File: src/rtl/vram_bus_arbiter.sv
// vram_bus_arbiter
//   Owns the single-port video RAM and shares it between three masters:
//   the CPU (default owner), the VGA line fetcher (hold/hold_ack, highest
//   priority, never preempted) and the blitter (req/gnt, bounded bursts).
//   Every ownership change passes through GAP_CYCLES dead cycles during
//   which no write can reach the RAM. Bursts longer than MAX_BURST are cut
//   off, and the CPU then keeps the bus for at least CPU_MIN cycles.
//
// Ports
//   i_clk, i_rst_n            clock, synchronous active-low reset
//   i_cpu_addr/wdata/we       CPU request; o_cpu_ready = CPU owns the bus
//   i_vga_hold, i_vga_addr    VGA request; o_vga_hold_ack = VGA owns the bus
//   i_blt_req/addr/wdata/we   blitter request; o_blt_gnt = blitter owns the bus
//   o_mem_addr/wdata/we       RAM port, muxed combinationally from the owner
//   i_mem_rdata, o_rd_data    RAM read data, broadcast to every master
module vram_bus_arbiter #(
  parameter int AW         = 12,
  parameter int DW         = 16,
  parameter int GAP_CYCLES = 1,
  parameter int MAX_BURST  = 64,
  parameter int CPU_MIN    = 4
) (
  input  logic          i_clk,
  input  logic          i_rst_n,
  input  logic [AW-1:0] i_cpu_addr,
  input  logic [DW-1:0] i_cpu_wdata,
  input  logic          i_cpu_we,
  output logic          o_cpu_ready,
  input  logic          i_vga_hold,
  output logic          o_vga_hold_ack,
  input  logic [AW-1:0] i_vga_addr,
  input  logic          i_blt_req,
  output logic          o_blt_gnt,
  input  logic [AW-1:0] i_blt_addr,
  input  logic [DW-1:0] i_blt_wdata,
  input  logic          i_blt_we,
  output logic [AW-1:0] o_mem_addr,
  output logic [DW-1:0] o_mem_wdata,
  output logic          o_mem_we,
  input  logic [DW-1:0] i_mem_rdata,
  output logic [DW-1:0] o_rd_data
);

  localparam int BW = $clog2(MAX_BURST + 1);
  localparam int CW = $clog2(CPU_MIN + 1);
  localparam int GW = (GAP_CYCLES > 1) ? $clog2(GAP_CYCLES) : 1;

  localparam logic [BW-1:0] BURST_LAST = BW'(MAX_BURST - 1);
  localparam logic [CW-1:0] CPU_MIN_V  = CW'(CPU_MIN);
  localparam logic [GW-1:0] GAP_LAST   = GW'(GAP_CYCLES - 1);

  typedef enum logic [1:0] {
    S_CPU = 2'd0,
    S_GAP = 2'd1,
    S_VGA = 2'd2,
    S_BLT = 2'd3
  } state_t;

  typedef enum logic [1:0] {
    O_CPU = 2'd0,
    O_VGA = 2'd1,
    O_BLT = 2'd2
  } owner_t;

  state_t          r_state;
  owner_t          r_next_owner;
  logic [GW-1:0]   r_gap_cnt;
  logic [BW-1:0]   r_burst_cnt;
  logic [CW-1:0]   r_cpu_cnt;
  logic [AW-1:0]   r_last_addr;
  logic            r_cpu_ready;
  logic            r_vga_hold_ack;
  logic            r_blt_gnt;

  state_t          w_state_nxt;
  owner_t          w_owner_nxt;
  owner_t          w_target;
  logic [GW-1:0]   w_gap_nxt;
  logic [BW-1:0]   w_burst_nxt;
  logic [CW-1:0]   w_cpu_cnt_nxt;
  logic            w_blt_elig;
  logic [AW-1:0]   w_mem_addr;
  logic [DW-1:0]   w_mem_wdata;
  logic            w_mem_we;

  // cpu_cnt saturates at CPU_MIN, so "at least CPU_MIN" is an equality test.
  assign w_blt_elig = (r_cpu_cnt == CPU_MIN_V);

  // Next-state and bookkeeping for the ownership FSM.
  always_comb begin
    w_state_nxt   = r_state;
    w_owner_nxt   = r_next_owner;
    w_target      = r_next_owner;
    w_gap_nxt     = r_gap_cnt;
    w_burst_nxt   = r_burst_cnt;
    w_cpu_cnt_nxt = r_cpu_cnt;
    case (r_state)
      S_CPU: begin
        if (r_cpu_cnt != CPU_MIN_V) begin
          w_cpu_cnt_nxt = r_cpu_cnt + 1'b1;
        end else begin
          w_cpu_cnt_nxt = r_cpu_cnt;
        end
        if (i_vga_hold) begin
          w_state_nxt = S_GAP;
          w_owner_nxt = O_VGA;
          w_gap_nxt   = '0;
        end else if (i_blt_req && w_blt_elig) begin
          w_state_nxt = S_GAP;
          w_owner_nxt = O_BLT;
          w_gap_nxt   = '0;
        end else begin
          w_state_nxt = S_CPU;
        end
      end
      S_GAP: begin
        // VGA may steal a gap that was heading to the blitter; the gap
        // counter keeps running so the dead time is not lengthened.
        if ((r_next_owner == O_BLT) && i_vga_hold) begin
          w_target = O_VGA;
        end else begin
          w_target = r_next_owner;
        end
        w_owner_nxt = w_target;
        if (r_gap_cnt == GAP_LAST) begin
          // A requester that gave up during the gap hands the bus back to the CPU.
          case (w_target)
            O_VGA:   w_state_nxt = i_vga_hold ? S_VGA : S_CPU;
            O_BLT:   w_state_nxt = i_blt_req ? S_BLT : S_CPU;
            default: w_state_nxt = S_CPU;
          endcase
        end else begin
          w_gap_nxt = r_gap_cnt + 1'b1;
        end
      end
      S_VGA: begin
        if (!i_vga_hold) begin
          w_state_nxt = S_GAP;
          w_gap_nxt   = '0;
          w_owner_nxt = (i_blt_req && w_blt_elig) ? O_BLT : O_CPU;
        end else begin
          w_state_nxt = S_VGA;
        end
      end
      S_BLT: begin
        w_burst_nxt = r_burst_cnt + 1'b1;
        if (i_vga_hold) begin
          w_state_nxt = S_GAP;
          w_gap_nxt   = '0;
          w_owner_nxt = O_VGA;
          w_burst_nxt = '0;
        end else if (!i_blt_req) begin
          w_state_nxt = S_GAP;
          w_gap_nxt   = '0;
          w_owner_nxt = O_CPU;
          w_burst_nxt = '0;
        end else if (r_burst_cnt == BURST_LAST) begin
          // Expired burst: the CPU must run CPU_MIN cycles before the blitter returns.
          w_state_nxt   = S_GAP;
          w_gap_nxt     = '0;
          w_owner_nxt   = O_CPU;
          w_burst_nxt   = '0;
          w_cpu_cnt_nxt = '0;
        end else begin
          w_state_nxt = S_BLT;
        end
      end
      default: begin
        w_state_nxt = S_CPU;
        w_owner_nxt = O_CPU;
      end
    endcase
  end

  // State, counters and registered grant outputs.
  always_ff @(posedge i_clk) begin
    if (!i_rst_n) begin
      r_state        <= S_CPU;
      r_next_owner   <= O_CPU;
      r_gap_cnt      <= '0;
      r_burst_cnt    <= '0;
      r_cpu_cnt      <= CPU_MIN_V;
      r_last_addr    <= i_cpu_addr;
      r_cpu_ready    <= 1'b1;
      r_vga_hold_ack <= 1'b0;
      r_blt_gnt      <= 1'b0;
    end else begin
      r_state        <= w_state_nxt;
      r_next_owner   <= w_owner_nxt;
      r_gap_cnt      <= w_gap_nxt;
      r_burst_cnt    <= w_burst_nxt;
      r_cpu_cnt      <= w_cpu_cnt_nxt;
      r_last_addr    <= w_mem_addr;
      r_cpu_ready    <= (w_state_nxt == S_CPU);
      r_vga_hold_ack <= (w_state_nxt == S_VGA);
      r_blt_gnt      <= (w_state_nxt == S_BLT);
    end
  end

  // RAM data-path mux; during a gap the previous owner's address is held
  // so its final read still completes.
  always_comb begin
    w_mem_addr  = r_last_addr;
    w_mem_wdata = '0;
    w_mem_we    = 1'b0;
    case (r_state)
      S_CPU: begin
        w_mem_addr  = i_cpu_addr;
        w_mem_wdata = i_cpu_wdata;
        w_mem_we    = i_cpu_we;
      end
      S_VGA: begin
        w_mem_addr  = i_vga_addr;
        w_mem_wdata = '0;
        w_mem_we    = 1'b0;
      end
      S_BLT: begin
        w_mem_addr  = i_blt_addr;
        w_mem_wdata = i_blt_wdata;
        w_mem_we    = i_blt_we;
      end
      default: begin
        w_mem_addr  = r_last_addr;
        w_mem_wdata = '0;
        w_mem_we    = 1'b0;
      end
    endcase
  end

  // Reset suppresses any write in the reset cycle itself and parks the
  // address on the CPU.
  assign o_mem_addr     = i_rst_n ? w_mem_addr : i_cpu_addr;
  assign o_mem_wdata    = w_mem_wdata;
  assign o_mem_we       = i_rst_n & w_mem_we;
  assign o_rd_data      = i_mem_rdata;
  assign o_cpu_ready    = r_cpu_ready;
  assign o_vga_hold_ack = r_vga_hold_ack;
  assign o_blt_gnt      = r_blt_gnt;

endmodule
File: config.mk
export PLATFORM = asap7
export DESIGN_NAME = vram_bus_arbiter
export DESIGN_NICKNAME = d
export VERILOG_FILES = /design/src/rtl/vram_bus_arbiter.sv
export SDC_FILE = /design/constraint.sdc
export NUM_CORES = 1
export LEC_CHECK = 0
export BUFFER_PORTS_ARGS = -buffer_cell BUFx2_ASAP7_75t_R
export CAP_MARGIN = 10
export CORE_MARGIN = 1
export CORE_UTILIZATION = 42
export CORNER = TC
export DETAILED_ROUTE_END_ITERATION = 10
export MAX_ROUTING_LAYER = M5
export PLACE_DENSITY_LB_ADDON = 0.12
export SYNTH_ARGS = -nofsm -noshare
export SYNTH_HDL_FRONTEND = slang
export SYNTH_SLANG_ARGS = --single-unit
File: constraint.sdc
# times in ps, capacitances in fF
create_clock -name i_clk -period 495 [get_ports i_clk]
set_input_delay 49.5 -clock i_clk [delete_from_list [all_inputs] [get_ports i_clk]]
set_output_delay 49.5 -clock i_clk [all_outputs]
set_load 5 [all_outputs]
# Yosys cells after proc, flatten, opt, wreduce, memory -nomap -nowiden

Index checks and enable logic that the tools add are counted.

Add/subtract/negate cells: 3
Equal/unequal tests: 18
Muxes and demuxes: 41
Bitwise logic cells: 1
Reductions and logical operators: 7

Operator list:

| cell                | count |
|---|---|
| $pmux 12 s3         | 1 |
| $mux 2              | 16 |
| $pmux 16 s2         | 1 |
| $mux 7              | 3 |
| $pmux 2 s4          | 2 |
| $eq 2x2->1 const B  | 6 |
| $mux 12             | 1 |
| $mux 3              | 4 |
| $ne 2x2->1 const B  | 5 |
| $mux 1              | 9 |
| $add 7x1->7 const B | 1 |
| $eq 7x6->1 const B  | 1 |
| $ne 3x3->1 const B  | 2 |
| $pmux 3 s2          | 1 |
| $reduce_and 5->1    | 1 |
| $eq 2x1->1 const B  | 2 |
| $logic_not 2->1     | 2 |
| $ne 4x4->1 const B  | 1 |
| $pmux 1 s4          | 1 |
| $pmux 2 s2          | 1 |
| $add 3x1->3 const B | 1 |
| $eq 3x3->1 const B  | 1 |
| $reduce_and 3->1    | 1 |
| $logic_and 1x1->1   | 2 |
| 4 further kinds     | 4 |

Bits in registers: 30
Input bits: 90
Output and inout port bits: 48

# Logic depth before layout (Yosys ltp)

Gate-level depths: netlist of run 1.

Depth in word-level cells: 9
Gate-level depth with buffers: 6
Gate-level depth less buffers: 5

# Worst setup path before layout of run 1

No wires, ideal clock.

Kind: reg2out
Start: reg r_state[1]
End: out o_mem_addr[10]
Arrival: 238.7 ps
Required time: 445.5 ps
Setup slack: 206.8 ps
Cell stages (with the launch flop): 7
Cells stage by stage: DFFHQNx1 > BUFx2 > BUFx2 > NAND2x1 > NAND2x1 > BUFx2 > AO21x1

Word-level cells in the longest chain between the ends: 3
Elaborated cells between the ends (all ways): 5
Classes of those cells: 2 x eq/ne; 2 x mux; 1 x reduce/logical

RTL lines:

| element                                              | RTL line | text |
|---|---|---|
| start, declared                                      | 65       | `state_t r_state;` |
| start signal, assigned                               | 188      | `r_state <= w_state_nxt;` |
| $eq 2x2->1 / $logic_not 2->1 (equally long branches) | 206      | `case (r_state)` |
| $pmux 12 s3 *                                        | 206      |  |
| $mux 12 *                                            | 232      | `assign o_mem_addr = i_rst_n ? w_mem_addr : i_cpu_addr;` |
| end, declared                                        | 37       | `output logic [AW-1:0] o_mem_addr,` |

Mark *: on every way between the ends. The rest lies on a longest branch, timed or not.

# Worst setup path after layout of run 1

Start: reg r_state[1]
End: out o_mem_we

Word-level cells in the longest chain between the ends: 3
Elaborated cells between the ends (all ways): 4
Classes of those cells: 1 x eq/ne; 1 x mux; 1 x bitwise; 1 x reduce/logical

RTL lines:

| element                                              | RTL line | text |
|---|---|---|
| $eq 2x2->1 / $logic_not 2->1 (equally long branches) | 206      |  |
| $pmux 1 s2 *                                         | 206      |  |
| $and 1x1->1 *                                        | 234      | `assign o_mem_we = i_rst_n & w_mem_we;` |
| end, declared                                        | 39       | `output logic o_mem_we,` |

Marks and branches as above.

==> flow_metrics.tcl, run 1 <==
set metrics [dict create \
    setup_slack_ps 88.9 \
    synth_cell_types 28 \
    multi_input_area_um2 15.7 \
    slew_headroom_pct 55.1 \
    clock_skew_ps 4.18 \
    core_area_um2 62.6 \
    fillers 358 \
    dp.cells 360 \
    fmax_ghz 2.46 \
    syn_inst 227 \
    root_buffer "BUFx2" \
    grt_pass1_vias 2336 \
    dr_wl_m3_um 255 \
    clk_latency_ps 49 \
    final-max-slew-violation-count 0 \
    grt_usage_pct 10.1 \
    outcome "completed" \
    htreeDepth 2 \
    whs_path_depth 2 \
    grt_pass1_wl_um 1010 \
    die_area_um2 101 \
    synth_fa_ha_area_share_pct 0 \
    synthSimpleGateAreaFrac_pct 20.8 \
    synth_area_um2 27.2 \
    cp.required_ps 446 \
    gp_congestion 0.564 \
    setup_viol 0 \
    antenna_cells 0 \
    dr_total_vias 2413 \
    yosys_warnings 1 \
    post-cts-setup-buffers 0 \
    final_common_cell "BUFx2" \
    leakage_nw 30.3 \
    power_mw 0.177 \
    powerDensity_nw_per_um2 5070 \
    cts.path.max_buffers 2 \
    rows 29 \
    min_period_over_period_pct 82.0 \
    clk_pin_slew_worst_paths_ps 28 \
    synth_area_per_cell_um2 0.120 \
    syn_nets 317 \
    avgRoutedWirePerCell_um 1.75 \
    io_pins 138 \
    port_buffers 105 \
    worst-path-stages 4 \
    period_needed_ps 406 \
    crit_chain "NOR2x1 -> AO22x1 -> AND2x2 -> BUFx2" \
    drc 0 \
    start_util_pct 43.4 \
    clock_sinks 29 \
    synth-seq-area-share_pct 31.1 \
    hold_viol_final 0 \
    synth_comb_area_leader "compound AO/OA/AOI/OAI gates" \
    synthTopCellsByArea "DFFHQNx1 (31%), OA211x2 (9.9%), BUFx2 (8.3%), AO22x1 (8.2%), AND3x1 (6.1%)" \
    wl_m2_um 250 \
    preCtsSetupSlack_ps 141 \
    critPathSlowestCell "DFFHQNx1" \
    synthXorXnorAreaFrac_pct 0.590 \
    yosysTopAreaCellShare_pct 31.1 \
    post-dp-hpwl_um 493 \
    critPathLaunchType "flop" \
    yosys_register_bits 29 \
    firstDrtPassIters 4 \
    reg2reg_depth 5 \
    final_cells 367 \
    drt_iter0_markers 48 \
    crit_path_end_kind "output port" \
    die_h_um 10.0 \
    crit_buf_inv 1 \
    rsz0062_at_grt "no" \
    area_growth_pct 28.4 \
    drt-vias-per-instance 6.57 \
    wl_um 642 \
    fin_nets 399 \
    cp_data_arrival_time_ps 357 \
    synth-compound-area-share_pct 36.3 \
    grt_max_degree 34 \
    grt_overflow_total 0 \
    yosysTopAreaCell "DFFHQNx1" \
    ant_nets 0 \
    final_cell_mix "BUFx2 (111), DFFHQNx1 (29), OA211x2 (23)" \
    critPathMaxStageDelay_ps 114 \
    wl_m4_um 77 \
    final_layout_size_suffix_gt1_share_pct 54.7 \
    regArea_um2 8.46 \
    cts-hold-fix-buffers 0 \
    irDropWorstVdd_v 0.000970 \
    crit_type "flop to output port" \
    tritoncts "built" \
    post_cts_resized 0 \
    tightest_slew_ps 144 \
    min_path_type "primary input to flop" \
    crit_family "flip-flops" \
    crit_fanout 21 \
    setup_tns_ps 0 \
    fin_util_pct 55.8 \
    cap_violations 0 \
    cts_made_buffers 5 \
    die_x_um 10.0 \
]
report_power, final:
part	internal (mW)	switching (mW)	total, mW
Combinational	0.0281	0.0328	0.0609
Sequential	0.0741	0.00322	0.0773
Clock	0.0159	0.0227	0.0386
registers in the layout, indices dropped and copies added, names as in the netlist:
| name | count |
|---|---|
| r_burst_cnt | 7 |
| r_last_addr | 12 |
| o_blt_gnt | 1 |
| r_next_owner | 2 |
| o_vga_hold_ack | 1 |
| o_cpu_ready | 1 |
| r_state | 2 |
| r_cpu_cnt | 3 |
worst reg2reg max path, stage delays in order, from the launching register on:
cell and delay, ps:
DFFHQNx1 114, NOR2x1 94, AND3x4 65, AND2x4 23
OA211x2 31, AO21x1 23
metal layers:
layer | share of wire (%) | vias up | track usage (%)
M7 | 0 | - | -
M6 | 0 | 0 | -
M5 | 9.0 | 0 | 3.91
M4 | 12 | 93 | 3.80
M3 | 40 | 142 | 13.2
M2 | 39 | 1214 | 17.3
M1 | - | 964 | -
cell usage after synthesis:
library cell  number
AO32x1             1
AOI21x1            2
NAND2x1           18
AO33x2             1
AND2x4             1
AND2x2             8
OR2x2              2
AND4x1             1
XNOR2x2            1
OAI22x1            2
INVx1             16
OR4x1              1
OR3x1              4
BUFx3              1
AND3x4             1
OA21x2            16
BUFx2             31
AO221x1            1
OR5x1              1
DFFHQNx1          29
OA211x2           23
OAI21x1            3
NOR2x1             6
OA22x2             1
AO22x1            17
AND3x1            19
OA31x2             1
AO21x1            19
cell type report:
type	instances	share of cell area [%]
inverters	16	2.01
clock buffers	7	1.59
repair buffers	107	22.4
well taps	58	4.85
flip-flops and latches	29	24.2
multi-input cells	150	44.9
final timing paths:
kind,slack (ps),to,startpoint
max,89,o_mem_we,r_state[1]
min,20,r_last_addr[10],i_cpu_addr[10]
max reg2reg,144,r_next_owner[0],r_state[1]
min reg2reg,71,r_cpu_cnt[2],r_cpu_cnt[2]
per-stage QoR:
step | instance area [um2] | hold WS [ps]
finish | 34.9 | 20.1
global route | 34.9 | 17.2
CTS | 34.9 | 18.7
detailed placement | 34.4 | 70.9
global placement | 34.4 | 70.0
floorplan | 27.2 | 64.7
cell families (layout without fill, tap and decap cells):
group,after synthesis,in the layout
and+or+nand+nor,62,62
AOI/OAI and AO/OA,87,87
DFF,29,29
xor gates and xnor gates,1,1
buffers and inverters,48,130
Power figures use the tool's default switching activity.
==> run 2: changes to the inputs <==
- clock period: 495 -> 400 ps (I/O delays scaled with it)
==> run 2 against run 1 <==
  * Sequential share of layout area is 0.10 points lower
  * Clock power is 25% higher
  * Die area stayed put
  * Register-to-register slack worse by 55 ps
  * Combinational power is 24% higher
  * Non-clock buffer count is 1 higher
  * Utilization is 0.23 points higher
  * Via count is 1.0% lower
  * Highest routed layer unchanged
==> flow_metrics.tcl, run 2 (synthesis results as in run 1) <==
set metrics [dict create \
    outcome "completed" \
    root_buffer "BUFx2" \
    preCtsSetupSlack_ps 69.1 \
    clk_pin_slew_worst_paths_ps 28 \
    area_growth_pct 29.0 \
    rsz0062_at_grt "no" \
    wl_um 623 \
    rows 29 \
    grt_overflow_total 0 \
    crit_type "flop to output port" \
    powerDensity_nw_per_um2 6250 \
    critPathMaxStageDelay_ps 87 \
    setup_slack_ps 25.0 \
    cap_violations 0 \
    final-max-slew-violation-count 0 \
    post-cts-setup-buffers 0 \
    leakage_nw 30.6 \
    whs_path_depth 2 \
    worst-path-stages 5 \
    fin_nets 400 \
    crit_family "compound AO/OA/AOI/OAI gates" \
    fillers 354 \
    setup_tns_ps 0 \
    drc 0 \
    power_frac_seq_pct 43.5 \
    largest_reg_flops 12 \
    drt-vias-per-instance 6.49 \
    grt_usage_pct 9.91 \
    min_path_type "primary input to flop" \
    hold_viol_final 0 \
    clk_latency_ps 49 \
    post-dp-hpwl_um 492 \
    cts_made_buffers 5 \
    clockPowerShare_pct 21.9 \
    critPathLaunchType "flop" \
    cts-hold-fix-buffers 0 \
    top_register "r_last_addr" \
    grt_pass1_vias 2171 \
    hold_ws_ps 10.1 \
    crit_fanout 16 \
    final_common_cell "BUFx2" \
    tritoncts "built" \
    critPathSlowestCell "DFFHQNx1" \
    crit_chain "INVx1 -> OA211x2 -> OA21x2 -> AO21x1 -> BUFx2" \
    htreeDepth 2 \
    cts.path.max_buffers 2 \
    firstDrtPassIters 4 \
    grt_pass1_wl_um 994 \
    die_x_um 10.0 \
    p_int_mw 0.146 \
    tightest_slew_ps 134 \
    clock_sinks 29 \
    final_layout_size_suffix_gt1_share_pct 55.2 \
    swShare_pct 33.2 \
    crit_buf_inv 2 \
    comb_power_share_pct 34.6 \
    reg_top3 "r_last_addr: 12 flops, r_burst_cnt: 7 flops, r_cpu_cnt: 3 flops" \
    final_cell_mix "BUFx2 (111), DFFHQNx1 (29), OA211x2 (23)" \
    reg2reg_depth 5 \
    min_period_over_period_pct 93.8 \
    slew_headroom_pct 58.2 \
    core_area_um2 62.6 \
    die_area_um2 101 \
    dr_total_vias 2388 \
    period_needed_ps 375 \
    post_cts_resized 0 \
    clock_skew_ps 4.89 \
    io_pins 138 \
    power_mw 0.219 \
    start_util_pct 43.4 \
    netSwitchingPower_mw 0.0728 \
    fmax_ghz 2.67 \
    die_h_um 10.0 \
    irDropWorstVdd_v 0.00140 \
    drt_iter0_markers 96 \
    ant_nets 0 \
    cp_data_arrival_time_ps 335 \
    cp.required_ps 360 \
    gp_congestion 0.558 \
    setup_viol 0 \
    crit_path_end_kind "output port" \
    grt_max_degree 34 \
    avgRoutedWirePerCell_um 1.69 \
    port_buffers 105 \
    antenna_cells 0 \
]
[run 2: power groups by stage]
stage / sequential (mW) / clock [mW] / combinational, mW
3_5_place_dp: 0.0989 / 0 / 0.0758
2_1_floorplan: 0.0974 / 0 / 0.0596
5_1_grt: 0.0957 / 0.0519 / 0.0792
4_1_cts: 0.0954 / 0.0488 / 0.0759
6_report: 0.0954 / 0.0481 / 0.0757
3_3_place_gp: 0.0990 / 0 / 0.0754
[run 2: metrics by stage]
stage	std cells	utilization, %	cell area [um2]
after global routing	368	56.0	35.1
final	368	56.0	35.1
after detailed placement	361	55.0	34.4
after CTS	368	55.9	35.0
after global placement	361	55.0	34.4
after floorplan	227	-	27.2
[run 2: per-layer routing]
layer  wire, um  up-vias  part of all wire [%]  global-route usage [%]
M6            0        0                     0                       -
M3          235      173                    38                    12.2
M2          247     1160                    40                    17.4
M1            -      966                     -                       -
M7            0        -                     0                       -
M5           59        0                   9.5                    4.26
M4           81       89                    13                    4.12
[run 2: final cells by class]
| cell class | count | area [um2] | area share, % |
|---|---|---|---|
| multi-input cells | 150 | 15.7 | 44.9 |
| flip-flops and latches | 29 | 8.46 | 24.1 |
| repair buffers | 108 | 7.92 | 22.6 |
| well taps | 58 | 1.69 | 4.83 |
| inverters | 16 | 0.700 | 2.00 |
| clock buffers | 7 | 0.554 | 1.58 |
[run 2: path summary, 6_finish.rpt]
check / to / startpoint / slack [ps]
worst max register to register: r_next_owner[0] / r_state[1] / 90
worst min register to register: r_cpu_cnt[2] / r_cpu_cnt[2] / 70
worst max-delay path: o_mem_addr[1] / r_state[0] / 25
worst min-delay path: r_last_addr[10] / i_cpu_addr[10] / 10
==> run 3: changes to the inputs <==
- ABC_AREA: unset -> 1
==> run 3 against run 2 <==
  * Cell area rose by 5.9%
  * Clock power fell by 1%
  * First-iteration DRC count fell by 65%
  * Combinational power rose by 120%
  * Area after synthesis rose by 7.4%
  * Clock-buffer cell count did not move
  * Setup slack improved by 9.5 ps
  * Flip-flop and latch count did not move
  * Synthesized cell count rose by 5.3%
  * Final cell count rose by 5.2%
  * Worst hold slack improved by 0.63 ps
  * Die area rose by 5.9%
==> flow_metrics.tcl, run 3 <==
set metrics [dict create \
    io_pins 138 \
    yosysTopAreaCellShare_pct 29.0 \
    crit_buf_inv 1 \
    synthTopCellsByCount "DFFHQNx1 (29), AO21x1 (24), INVx1 (23)" \
    critPathLaunchType "flop" \
    final_layout_size_suffix_gt1_share_pct 45.9 \
    min_period_over_period_pct 91.4 \
    irDropWorstVdd_v 0.00224 \
    rows 30 \
    ant_nets 0 \
    die_area_um2 107 \
    firstDrtPassIters 3 \
    die_h_um 10.3 \
    cp.required_ps 360 \
    critPathMaxStageDelay_ps 86 \
    dr_total_vias 2417 \
    drc 0 \
    avgRoutedWirePerCell_um 1.75 \
    slew_headroom_pct 55.7 \
    top_register "r_last_addr" \
    final-max-slew-violation-count 0 \
    power_mw 0.328 \
    async_reset_ff_share_pct 0 \
    outcome "completed" \
    clk_latency_ps 48 \
    antenna_cells 0 \
    post-cts-setup-buffers 0 \
    fmax_ghz 2.74 \
    tritoncts "built" \
    synthTopCellsByArea "DFFHQNx1 (29%), AO21x1 (7.2%), AOI21x1 (6.4%), AOI22x1 (6.0%), BUFx2 (5.2%)" \
    period_needed_ps 366 \
    grt_pass1_wl_um 1100 \
    final_cells 387 \
    fillers 385 \
    min_path_type "primary input to flop" \
    rsz0062_at_grt "no" \
    fin_nets 417 \
    reg_top3 "r_last_addr: 12 flops, r_burst_cnt: 7 flops, r_cpu_cnt: 3 flops" \
    root_buffer "BUFx2" \
    wl_um 677 \
    die_x_um 10.3 \
    hold_viol_final 0 \
    cts_made_buffers 5 \
    clock_sinks 29 \
    cts-hold-fix-buffers 0 \
    area_growth_pct 27.2 \
    post_cts_resized 0 \
    final_cell_mix "BUFx2 (111), DFFHQNx1 (29), AO21x1 (24)" \
    grt_usage_pct 10.1 \
    leakage_nw 30.7 \
    synth_area_um2 29.2 \
    syn_nets 329 \
    final_common_cell "BUFx2" \
    syn_inst 239 \
    yosysTopAreaCell "DFFHQNx1" \
    post-dp-hpwl_um 541 \
    cp_data_arrival_time_ps 326 \
    largest_reg_flops 12 \
    crit_path_end_kind "output port" \
    setup_viol 0 \
    crit_fanout 12 \
    gp_congestion 0.534 \
    synth_most_common_cell "DFFHQNx1" \
    yosys_register_bits 29 \
    clk_pin_slew_worst_paths_ps 28 \
    start_util_pct 43.6 \
    port_buffers 105 \
    grt_pass1_vias 2304 \
    crit_chain "NOR2x1 -> AOI22x1 -> AOI21x1 -> AO21x1 -> BUFx2" \
    htreeDepth 2 \
    crit_family "flip-flops" \
    drt-vias-per-instance 6.25 \
    tightest_slew_ps 142 \
    preCtsSetupSlack_ps 90.8 \
    setup_slack_ps 34.4 \
    grt_overflow_total 0 \
    synth_area_per_cell_um2 0.122 \
    drt_iter0_markers 34 \
    setup_tns_ps 0 \
    grt_max_degree 25 \
    synth_flop_cell "DFFHQNx1" \
    critPathSlowestCell "DFFHQNx1" \
    cap_violations 0 \
    yosys_warnings 1 \
    powerDensity_nw_per_um2 8830 \
    crit_type "flop to output port" \
    synth_cell_types 26 \
    clock_skew_ps 3.81 \
    synth-seq-area-share_pct 29.0 \
    cts.path.max_buffers 2 \
    core_area_um2 66.9 \
    dp.cells 380 \
]
[run 3: cell count changes after synthesis, sizes merged, moves of 4 or more]
cell	delta
AND3	-16
AO21	+5
AOI21	+14
AOI22	+12
BUF	-4
INV	+12
NAND3	+4
NOR2	+10
OA21	-11
OA211	-23
OAI21	+9
OR3	+11
[run 3: cell type report]
cell class              count  area (um2)  share of cell area (%)
well taps                  60        1.75                    4.71
repair buffers            109        8.00                    21.6
inverters                  28        1.39                    3.73
flip-flops and latches     29        8.46                    22.8
clock buffers               7       0.554                    1.49
multi-input cells         154        17.0                    45.7
[run 3: stage by stage]
| stage | util, % | hold slack [ps] | instance area [um2] |
|---|---|---|---|
| 4_1_cts | 55.5 | 9.84 | 37.1 |
| 2_1_floorplan | - | 60.3 | 29.2 |
| 6_report | 55.5 | 10.8 | 37.1 |
| 5_1_grt | 55.5 | 7.44 | 37.1 |
| 3_5_place_dp | 54.6 | 62.8 | 36.6 |
| 3_3_place_gp | 54.6 | 62.6 | 36.6 |
[run 3: logic make-up after synthesis]
logic type	synth area share (%)
flops	29.0
simple gates	21.6
compound gates	36.5
buf+inv	12.9
[run 3: power breakdown]
part	switching (mW)	internal, mW
Combinational	0.0978	0.0668
Sequential	0.00963	0.106
Clock	0.0278	0.0197
Total	0.135	0.193
[run 3: final timing paths]
| check | startpoint | to | slack (ps) | cells past startpoint |
|---|---|---|---|---|
| worst min-delay path | i_cpu_addr[1] | r_last_addr[1] | 11 | 2 |
| worst max register to register | r_state[1] | r_next_owner[1] | 101 | 6 |
| worst min register to register | r_burst_cnt[3] | r_burst_cnt[3] | 64 | 1 |
| worst max-delay path | r_state[1] | o_mem_addr[8] | 34 | 5 |
[run 3: worst register-to-register path: cells and delay by family, from the launching register on]
family,cells,stage delay (ps)
AND/OR/NAND/NOR,5,157
buffers and inverters,1,46
flip-flops,1,86
[run 3: routing by layer]
| layer | GRT usage, % | wire [um] |
|---|---|---|
| M3 | 13.4 | 283 |
| M5 | 4.01 | 57 |
| M2 | 18.0 | 275 |
| M6 | - | 0 |
| M7 | - | 0 |
| M4 | 2.88 | 60 |
